File: src/rtl/spi_bridge_pkg.sv
// rtl/spi_bridge_pkg.sv - frame layout and FSM state encoding for the SPI register bridge
package spi_bridge_pkg;

  localparam int FRAME_BITS = 40;
  localparam int RW_BIT     = 39;
  localparam int ADDR_MSB   = 35;
  localparam int ADDR_LSB   = 24;
  localparam int DATA_MSB   = 23;
  localparam int DATA_LSB   = 0;

  // A read is decoded once R/nW, reserved bits and address have arrived.
  localparam int READ_DECODE_BITS = 16;
  localparam int EARLY_SHIFT      = FRAME_BITS - READ_DECODE_BITS;

  typedef enum logic [1:0] {
    WAIT_IDLE = 2'd0,
    IDLE      = 2'd1,
    SHIFT     = 2'd2,
    DONE      = 2'd3
  } state_t;

endpackage

File: src/rtl/sync_edge_detect.sv
// rtl/sync_edge_detect.sv - multi-flop synchronizer with rise/fall event pulses
module sync_edge_detect #(
  parameter int SYNC_STAGES = 2
) (
  input  logic i_Clock,
  input  logic i_Reset,
  input  logic i_Async,
  output logic o_Level,
  output logic o_Rise,
  output logic o_Fall
);

  logic [SYNC_STAGES-1:0] r_Sync;
  logic                   r_Prev;

  always_ff @(posedge i_Clock) begin
    if (i_Reset) begin
      r_Sync <= '0;
      r_Prev <= 1'b0;
    end else begin
      r_Sync <= {r_Sync[SYNC_STAGES-2:0], i_Async};
      r_Prev <= r_Sync[SYNC_STAGES-1];
    end
  end

  assign o_Level = r_Sync[SYNC_STAGES-1];
  assign o_Rise  = o_Level & ~r_Prev;
  assign o_Fall  = ~o_Level & r_Prev;

endmodule

File: src/rtl/spi_register_bridge.sv
// rtl/spi_register_bridge.sv - oversampled SPI mode-0 target decoding 40-bit frames
// into one-cycle register write/read strobes, with read data returned on MISO.
module spi_register_bridge
  import spi_bridge_pkg::*;
#(
  parameter int ADDR_WIDTH  = 12,
  parameter int DATA_WIDTH  = 24,
  parameter int SYNC_STAGES = 2
) (
  input  logic                  i_Clock,
  input  logic                  i_Reset,
  input  logic                  i_SPI_SCK,
  input  logic                  i_SPI_CS_n,
  input  logic                  i_SPI_MOSI,
  output logic                  o_SPI_MISO,
  output logic [ADDR_WIDTH-1:0] o_RegisterNumber,
  output logic [DATA_WIDTH-1:0] o_RegisterValue,
  output logic                  o_RegisterWriteEnable,
  output logic                  o_RegisterReadEnable,
  input  logic [DATA_WIDTH-1:0] i_RegisterReadValue
);

  localparam logic [5:0] FULL_COUNT = 6'(FRAME_BITS);
  localparam logic [5:0] READ_COUNT = 6'(READ_DECODE_BITS);

  logic w_SckLevel, w_SckRise, w_SckFall;
  logic w_CsLevel, w_CsRise, w_CsFall;
  logic w_Mosi;

  logic [SYNC_STAGES-1:0] r_MosiSync;
  logic [FRAME_BITS-1:0]  r_Shift;
  logic [5:0]             r_BitCount;
  logic [DATA_WIDTH-1:0]  r_MisoShift;
  logic                   r_ReadIssued;
  logic                   r_ReadLoad;
  logic                   r_WritePending;
  state_t                 r_State;

  sync_edge_detect #(.SYNC_STAGES(SYNC_STAGES)) u_sck_sync (
    .i_Clock (i_Clock),
    .i_Reset (i_Reset),
    .i_Async (i_SPI_SCK),
    .o_Level (w_SckLevel),
    .o_Rise  (w_SckRise),
    .o_Fall  (w_SckFall)
  );

  sync_edge_detect #(.SYNC_STAGES(SYNC_STAGES)) u_cs_sync (
    .i_Clock (i_Clock),
    .i_Reset (i_Reset),
    .i_Async (i_SPI_CS_n),
    .o_Level (w_CsLevel),
    .o_Rise  (w_CsRise),
    .o_Fall  (w_CsFall)
  );

  // MOSI shares the SCK synchronizer depth so its level lines up with the rise event.
  always_ff @(posedge i_Clock) begin
    if (i_Reset) r_MosiSync <= '0;
    else         r_MosiSync <= {r_MosiSync[SYNC_STAGES-2:0], i_SPI_MOSI};
  end
  assign w_Mosi = r_MosiSync[SYNC_STAGES-1];

  always_ff @(posedge i_Clock) begin
    if (i_Reset) begin
      r_State               <= WAIT_IDLE;
      r_Shift               <= '0;
      r_BitCount            <= '0;
      r_MisoShift           <= '0;
      r_ReadIssued          <= 1'b0;
      r_ReadLoad            <= 1'b0;
      r_WritePending        <= 1'b0;
      o_SPI_MISO            <= 1'b0;
      o_RegisterNumber      <= '0;
      o_RegisterValue       <= '0;
      o_RegisterWriteEnable <= 1'b0;
      o_RegisterReadEnable  <= 1'b0;
    end else begin
      o_RegisterWriteEnable <= 1'b0;
      o_RegisterReadEnable  <= 1'b0;
      r_ReadLoad            <= o_RegisterReadEnable;
      if (r_ReadLoad) r_MisoShift <= i_RegisterReadValue;

      unique case (r_State)
        WAIT_IDLE: begin
          o_SPI_MISO <= 1'b0;
          if (w_CsLevel && !w_SckLevel) r_State <= IDLE;
        end
        IDLE: begin
          o_SPI_MISO <= 1'b0;
          if (w_CsFall) begin
            r_State        <= SHIFT;
            r_BitCount     <= '0;
            r_ReadIssued   <= 1'b0;
            r_WritePending <= 1'b0;
            r_MisoShift    <= '0;
          end
        end
        SHIFT: begin
          if (w_CsRise) begin
            r_State    <= IDLE;
            o_SPI_MISO <= 1'b0;
          end else if (r_BitCount == FULL_COUNT) begin
            r_State        <= DONE;
            r_WritePending <= ~r_Shift[RW_BIT];
          end else begin
            if (w_SckRise) begin
              r_Shift    <= {r_Shift[FRAME_BITS-2:0], w_Mosi};
              r_BitCount <= r_BitCount + 6'd1;
            end
            if (w_SckFall) begin
              o_SPI_MISO  <= r_MisoShift[DATA_WIDTH-1];
              r_MisoShift <= {r_MisoShift[DATA_WIDTH-2:0], 1'b0};
            end
            if (r_BitCount == READ_COUNT && r_Shift[RW_BIT-EARLY_SHIFT] && !r_ReadIssued) begin
              r_ReadIssued         <= 1'b1;
              o_RegisterReadEnable <= 1'b1;
              o_RegisterNumber     <= r_Shift[ADDR_MSB-EARLY_SHIFT:ADDR_LSB-EARLY_SHIFT];
            end
          end
        end
        DONE: begin
          o_SPI_MISO <= 1'b0;
          if (r_WritePending) begin
            r_WritePending        <= 1'b0;
            o_RegisterWriteEnable <= 1'b1;
            o_RegisterNumber      <= r_Shift[ADDR_MSB:ADDR_LSB];
            o_RegisterValue       <= r_Shift[DATA_MSB:DATA_LSB];
          end
          if (w_CsLevel) r_State <= IDLE;
        end
        default: r_State <= WAIT_IDLE;
      endcase
    end
  end

endmodule

File: config.mk
export PLATFORM = ihp-sg13g2
export DESIGN_NAME = spi_register_bridge
export DESIGN_NICKNAME = d
export VERILOG_FILES = /design/src/rtl/spi_bridge_pkg.sv /design/src/rtl/sync_edge_detect.sv /design/src/rtl/spi_register_bridge.sv
export SDC_FILE = /design/constraint.sdc
export NUM_CORES = 1
export LEC_CHECK = 0
export BUFFER_PORTS_ARGS = -buffer_cell sg13g2_buf_2
export CORE_MARGIN = 24
export CORE_UTILIZATION = 62
export CTS_CLUSTER_DIAMETER = 120
export DETAILED_ROUTE_END_ITERATION = 10
export PLACE_DENSITY = 0.91
export SETUP_SLACK_MARGIN = 0.1
export SLEW_MARGIN = 20
export SYNTH_ARGS = -nofsm -noshare
export SYNTH_HDL_FRONTEND = slang
export SYNTH_SLANG_ARGS = --single-unit
File: constraint.sdc
create_clock -name i_Clock -period 1.8 [get_ports i_Clock]
set_input_delay 0 -clock i_Clock [delete_from_list [all_inputs] [get_ports i_Clock]]
set_output_delay 0 -clock i_Clock [all_outputs]
set_load 0.03 [all_outputs]
==> results.tsv, run 1 <==
metric	value	unit
Worst EP required	2.10	ns
htree depth	5	
Via-to-Cell Ratio	5.76	
max-fanout violation count	1	
Worst Path Max Fanout	8	
WL per Instance	23.4	um
CP arrival	1.91	ns
core footprint	16000	sq um
post-synthesis sequential area ratio	0.580	
Fin. Hold Viols	0	
Metal4 Resource Use GR	0.00217	
first-pass GRT wire length	33000	um
multi-input logic area	3680	sq um
Peak VDD IR	0.00664	V
worst hold path class	in2reg	
vias	5087	
flop and latch count out of synthesis	122	
Metal3 usage	0.124	
Post-route DRC	0	
Reg clk slew, reported paths	0.04	ns
Post-Place Worst Slack	0.196	ns
number of global-route vias before repair	4978	
CTS tree	done	
unrepaired setup endpoints after global routing	no	
Site Rows	33	
Yosys cell types	31	
setup_tns	0	ns
Tmin final	1.61	ns
cell taking the most area after synthesis	dfrbpq_1	
Slew @ Worst Pin	0.506	ns
post-placement cell count	793	
GR Util Metal2	0.251	
placed cell area	11600	sq um
Final Slew Violations	0	
worst setup margin	0.186	ns
violated checks	fanout limit	
antenna-violating nets left	0	
Startpoint Class	flop	
DRT iter0 DRCs	348	
Sink Count	122	
RePlAce Congestion	0.527	
type of destination of the critical path	flop	
fill cell count	592	
pin count of the biggest net entering global routing	17	
quantity of I/O buffers inserted on ports	67	
Well Taps	0	
leakage power	279	nW
most frequent cells in the layout	nand2_1, dfrbpq_1, tiehi, a21oi_1, buf_2	
Fmax	0.619	GHz
Layout area overhead	26.2	%
final worst path period share	0.897	
hold path startpoint	i_Reset	
leading cell type in the layout, fill and taps excluded	nand2_1	
Initial Util	0.643	
crit path kind	reg2reg	
Pwr Density	456	nW/um^2
reg2reg start	r_State[1]$_SDFFE_PP0P_	
CTS max path bufs	3	
fin cells	883	
Synth area leaders	dfrbpq_1, nand2_1, a21oi_1	
most used routing layer	Metal2	
Post-Syn Area	10300	sq um
Hold WS	0.145	ns
total clock buffers created by CTS	49	
Die Height	177	um
top cell type's share of synthesized area	0.580	
CTS root buffer	buf_4	
setup violators final	0	
Avg Inst Size Synth	17.3	sq um
Setup crit start	r_State[1]$_SDFFE_PP0P_	
Pre-Repair DR Iteration Count	5	
Nets	908	
share of cells above drive strength 1	0.143	
design area	13000	sq um
ant diodes	0	
Final Skew	0.0116	ns
FF+latch area	5980	sq um
initial antenna violation count	0	
Cells after Synth	597	
worst relative slew slack	0.798	
number of synthesis warnings	1	
GRT Util Overall	0.0906	
Top Ports	68	
Skew-Pair Late Insertion Delay	0.43	ns
Die Footprint	31300	sq um
total congestion overflow	0	
total wire length	20700	um
max-cap viol count	0	
Die X	177	um
status	complete, but fails checks	
hpwl dp	14300	um
## registers in the layout, summed over array words and instances (netlist names)
name and flops:
u_sck_sync.r_Prev 1, r_Shift 40, r_ReadLoad 1, o_RegisterWriteEnable 1, o_SPI_MISO 1, u_cs_sync.r_Sync 2, o_RegisterReadEnable 1, r_MisoShift 24
r_BitCount 6, u_sck_sync.r_Sync 2, o_RegisterNumber 12, r_State 2, u_cs_sync.r_Prev 1, r_WritePending 1, o_RegisterValue 24, r_MosiSync 2
r_ReadIssued 1
## critical path, stage by stage (launching register included)
cell      delay, ns
dfrbpq_1       0.26
nor2b_2        0.23
nand4_1        0.15
buf_2          0.13
nor2_1         0.16
buf_1          0.17
buf_1          0.20
nand2_1        0.12
a21oi_1        0.08
## cell usage after synthesis
library cell / count
buf_4: 4
nor3_1: 15
buf_2: 4
and4_1: 1
nand2b_1: 4
nand3_1: 2
buf_16: 2
nand2_1: 164
or3_1: 1
and2_1: 2
nor2b_2: 1
buf_8: 10
a221oi_1: 1
o21ai_1: 28
buf_1: 25
tiehi: 1
dfrbpq_1: 122
a21o_1: 3
nand4_1: 3
a21oi_1: 97
mux2_1: 15
nor3_2: 2
nor4_1: 2
nand3b_1: 2
nor2_1: 35
nor2b_1: 32
and3_1: 3
inv_1: 9
nor4_2: 1
or2_1: 2
a22oi_1: 4
## worst paths after layout
path,endpoint,slack (ns),depth (start not counted)
max,r_Shift[14]$_SDFFE_PP0P_,0.19,8
min,r_State[1]$_SDFFE_PP0P_,0.15,3
max reg2reg,r_Shift[14]$_SDFFE_PP0P_,0.19,8
min reg2reg,u_cs_sync.r_Sync[1]$_SDFF_PP0_,0.26,1
## logic make-up after synthesis
kind of cell | synth area share
simple gates | 0.211
mux | 0.0264
other cells | 0.000704
compound gates | 0.119
buf+inv | 0.0632
flops | 0.580
## metal layers
| layer | wire [um] | share of wire |
|---|---|---|
| Metal4 | 1240 | 0.060 |
| Metal5 | 62 | 0.0030 |
| Metal2 | 11400 | 0.55 |
| Metal3 | 7980 | 0.39 |
## layout make-up
class	count	share of cell area
Clock buffer	49	0.0658
Clock inverter	6	0.00251
Inverter	9	0.00376
Multi-Input combinational cell	420	0.282
Sequential cell	122	0.459
Tie cell	122	0.0680
Timing Repair Buffer	155	0.118
## metrics by stage
stage	total power [mW]	utilization
4_1_cts	5.93	0.809
5_1_grt	6.11	0.811
6_report	5.94	0.811
2_1_floorplan	3.79	-
3_3_place_gp	3.80	0.722
3_5_place_dp	3.81	0.722
## what timing repair did
item,in CTS,in global routing
setup endpoints to repair,0,27
gates resized for setup,0,0
setup buffers,0,4
hold buffers,31,0
endpoints found under the hold margin,49,0
## report_power, final
group          internal, mW  switching [mW]
registers              3.67         0.00344
clock network          1.33           0.792
logic                0.0633          0.0779
total                  5.06           0.874
(Power assumes the default switching activity.)
==> inputs of run 2 (changes only) <==
PLACE_DENSITY = 0.87   (was 0.91)
==> run 2 against run 1 <==
Against the previous run: the flow still finishes with violations (fanout limit); sequential cell count did not move; cell count decreased by 0.11%; global-route usage decreased by 0.27 points; total power is essentially flat; sequential share of layout area rose by 0.12 points; via count decreased by 4.8%; clock skew about the same; non-clock buffer count decreased by 1; design area down 0.27%; first-iteration DRC count shrank 20%; count of clock-buffer cells in the layout unchanged.
==> results.tsv, run 2 (synthesis results as in run 1) <==
metric	value	unit	change
htree depth	5		unchanged
Layout area overhead	25.9	%	
worst setup margin	0.232	ns	+0.0468 ns
Largest regs	r_Shift: 40 flops, o_RegisterValue: 24 flops, r_MisoShift: 24 flops		
quantity of I/O buffers inserted on ports	67		unchanged
Site Rows	33		unchanged
share of power burned in registers	0.619		about the same
Clock power frac	0.357		about the same
max-cap viol count	0		unchanged
worst hold path class	in2reg		
antenna-violating nets left	0		unchanged
leading cell type in the layout, fill and taps excluded	nand2_1		
Final Util	0.809		-0.00215
Pwr Density	457	nW/um^2	+0.26%
max-fanout violation count	1		unchanged
type of destination of the critical path	flop		
number of global-route vias before repair	4904		-1.5%
Worst Path Max Fanout	8		unchanged
Final Skew	0.0113	ns	-0.000320 ns
routed wl Metal4	803	um	-35%
total wire length	19800	um	-4.0%
Die Footprint	31300	sq um	unchanged
setup violators final	0		unchanged
Initial Util	0.643		unchanged
Via-to-Cell Ratio	5.49		-4.7%
hpwl dp	13700	um	-4.5%
Fin. Hold Viols	0		unchanged
R2R depth	7		-1
DRT iter0 DRCs	280		-20%
initial antenna violation count	0		unchanged
Slew @ Worst Pin	0.394	ns	-0.112 ns
CTS root buffer	buf_4		
Post-route DRC	0		unchanged
Fmax	0.638	GHz	+3.0%
hold path startpoint	i_SPI_CS_n		
Well Taps	0		unchanged
Final Slew Violations	0		unchanged
violated checks	fanout limit		
Peak VDD IR	0.00659	V	-0.75%
RePlAce Congestion	0.525		-0.32%
Die X	177	um	unchanged
Post-Place Worst Slack	0.213	ns	+0.0165 ns
Largest register FFs	40		unchanged
CP arrival	1.85	ns	-0.06 ns
leakage power	278	nW	-0.63%
share of cells above drive strength 1	0.143		+0.000162
most frequent cells in the layout	nand2_1, dfrbpq_1, tiehi, a21oi_1, buf_2		
unrepaired setup endpoints after global routing	no		
reg2reg start	r_BitCount[0]$_SDFFE_PP0P_		
CTS max path bufs	3		unchanged
Setup crit start	r_BitCount[0]$_SDFFE_PP0P_		
Skew-Pair Late Insertion Delay	0.43	ns	about the same
total congestion overflow	0		unchanged
Die Height	177	um	unchanged
hold path depth	3		unchanged
status	complete, but fails checks		
Worst EP required	2.09	ns	about the same
Startpoint Class	flop		
Gate power share	0.023		about the same
crit path kind	reg2reg		
pin count of the biggest net entering global routing	17		unchanged
WL per Instance	22.5	um	-3.9%
Switch Pwr	876	uW	+0.26%
core footprint	16000	sq um	unchanged
Nets	907		-0.11%
Top Ports	68		unchanged
Metal3 wire length	7890	um	-1.2%
CTS tree	done		
total clock buffers created by CTS	49		unchanged
Sink Count	122		unchanged
Pre-Repair DR Iteration Count	4		-1
worst relative slew slack	0.843		+0.0448
ant diodes	0		unchanged
Tmin final	1.57	ns	-0.0468 ns
P_int	5.06	mW	about the same
register bank with the most flops	r_Shift		
reg2reg setup slack	0.23	ns	+0.05 ns
first-pass GRT wire length	32100	um	-2.9%
setup_tns	0	ns	unchanged
final worst path period share	0.871		-0.0260
Reg clk slew, reported paths	0.04	ns	about the same
GRT Util Overall	0.0880		-0.00266
Switching Share	0.148		+0.000398
vias	4842		-4.8%
wl on Metal2	11100	um	-2.4%
==> run 2: cell types whose count changed in the layout (fill, tap and decap cells not counted) <==
cell           delta
buf_1             +2
dlygate4sd3_1     -3
==> run 2: layer usage <==
| metal | up-vias | global-route usage | part of all wire |
|---|---|---|---|
| Metal3 | 128 | 0.125 | 0.40 |
| Metal5 | - | 0 | 0.0017 |
| Metal4 | 2 | 0.000723 | 0.040 |
| Metal1 | 2517 | - | - |
| Metal2 | 2195 | 0.240 | 0.56 |
==> run 2: stage by stage <==
stage,power [mW],hold slack [ns],instances,instance area (sq um)
2_1_floorplan,3.79,0.0901,718,11200
3_3_place_gp,3.80,0.154,794,11600
3_5_place_dp,3.81,0.158,794,11600
4_1_cts,5.93,0.0991,877,12900
5_1_grt,6.10,0.0919,882,13000
6_report,5.94,0.110,882,13000
==> run 2: timing repair <==
action | CTS | global route
hold buffers | 28 | 0
gates resized for setup | 0 | 0
endpoints found under the setup margin | 0 | 25
setup buffers | 0 | 5
hold endpoints to repair | 38 | 0
==> run 2: critical path: stages (launching register included) <==
cell and delay [ns]:
dfrbpq_1 0.24, or3_1 0.20, nor3_2 0.27, nor3_2 0.12, or2_1 0.20, buf_1 0.13
buf_2 0.14, o21ai_1 0.13
==> run 2: worst paths after layout <==
| check | endpoint |
|---|---|
| setup / recovery | r_MisoShift[9]$_SDFF_PP0_ |
| hold reg to reg | u_sck_sync.r_Sync[1]$_SDFF_PP0_ |
| setup reg to reg | r_MisoShift[9]$_SDFF_PP0_ |
| hold / removal | u_cs_sync.r_Sync[0]$_SDFF_PP0_ |
==> run 2: layout make-up <==
cell class / instances / area (sq um)
clock inverter: 6 / 32.7
timing repair buffer: 154 / 1500
sequential: 122 / 5980
fill: 608 / 3070
inverter: 9 / 49.0
multi-input combinational: 420 / 3680
tie: 122 / 885
clock buffer: 49 / 856
==> run 2: power by group through the flow <==
stage                     Combinational [mW]  Sequential [mW]  Clock [mW]
final                                  0.138             3.68        2.12
after global routing                   0.154             3.67        2.27
after CTS                              0.128             3.68        2.12
after detailed placement              0.0904             3.72           0
after global placement                0.0892             3.72           0
after floorplan                       0.0724             3.71           0
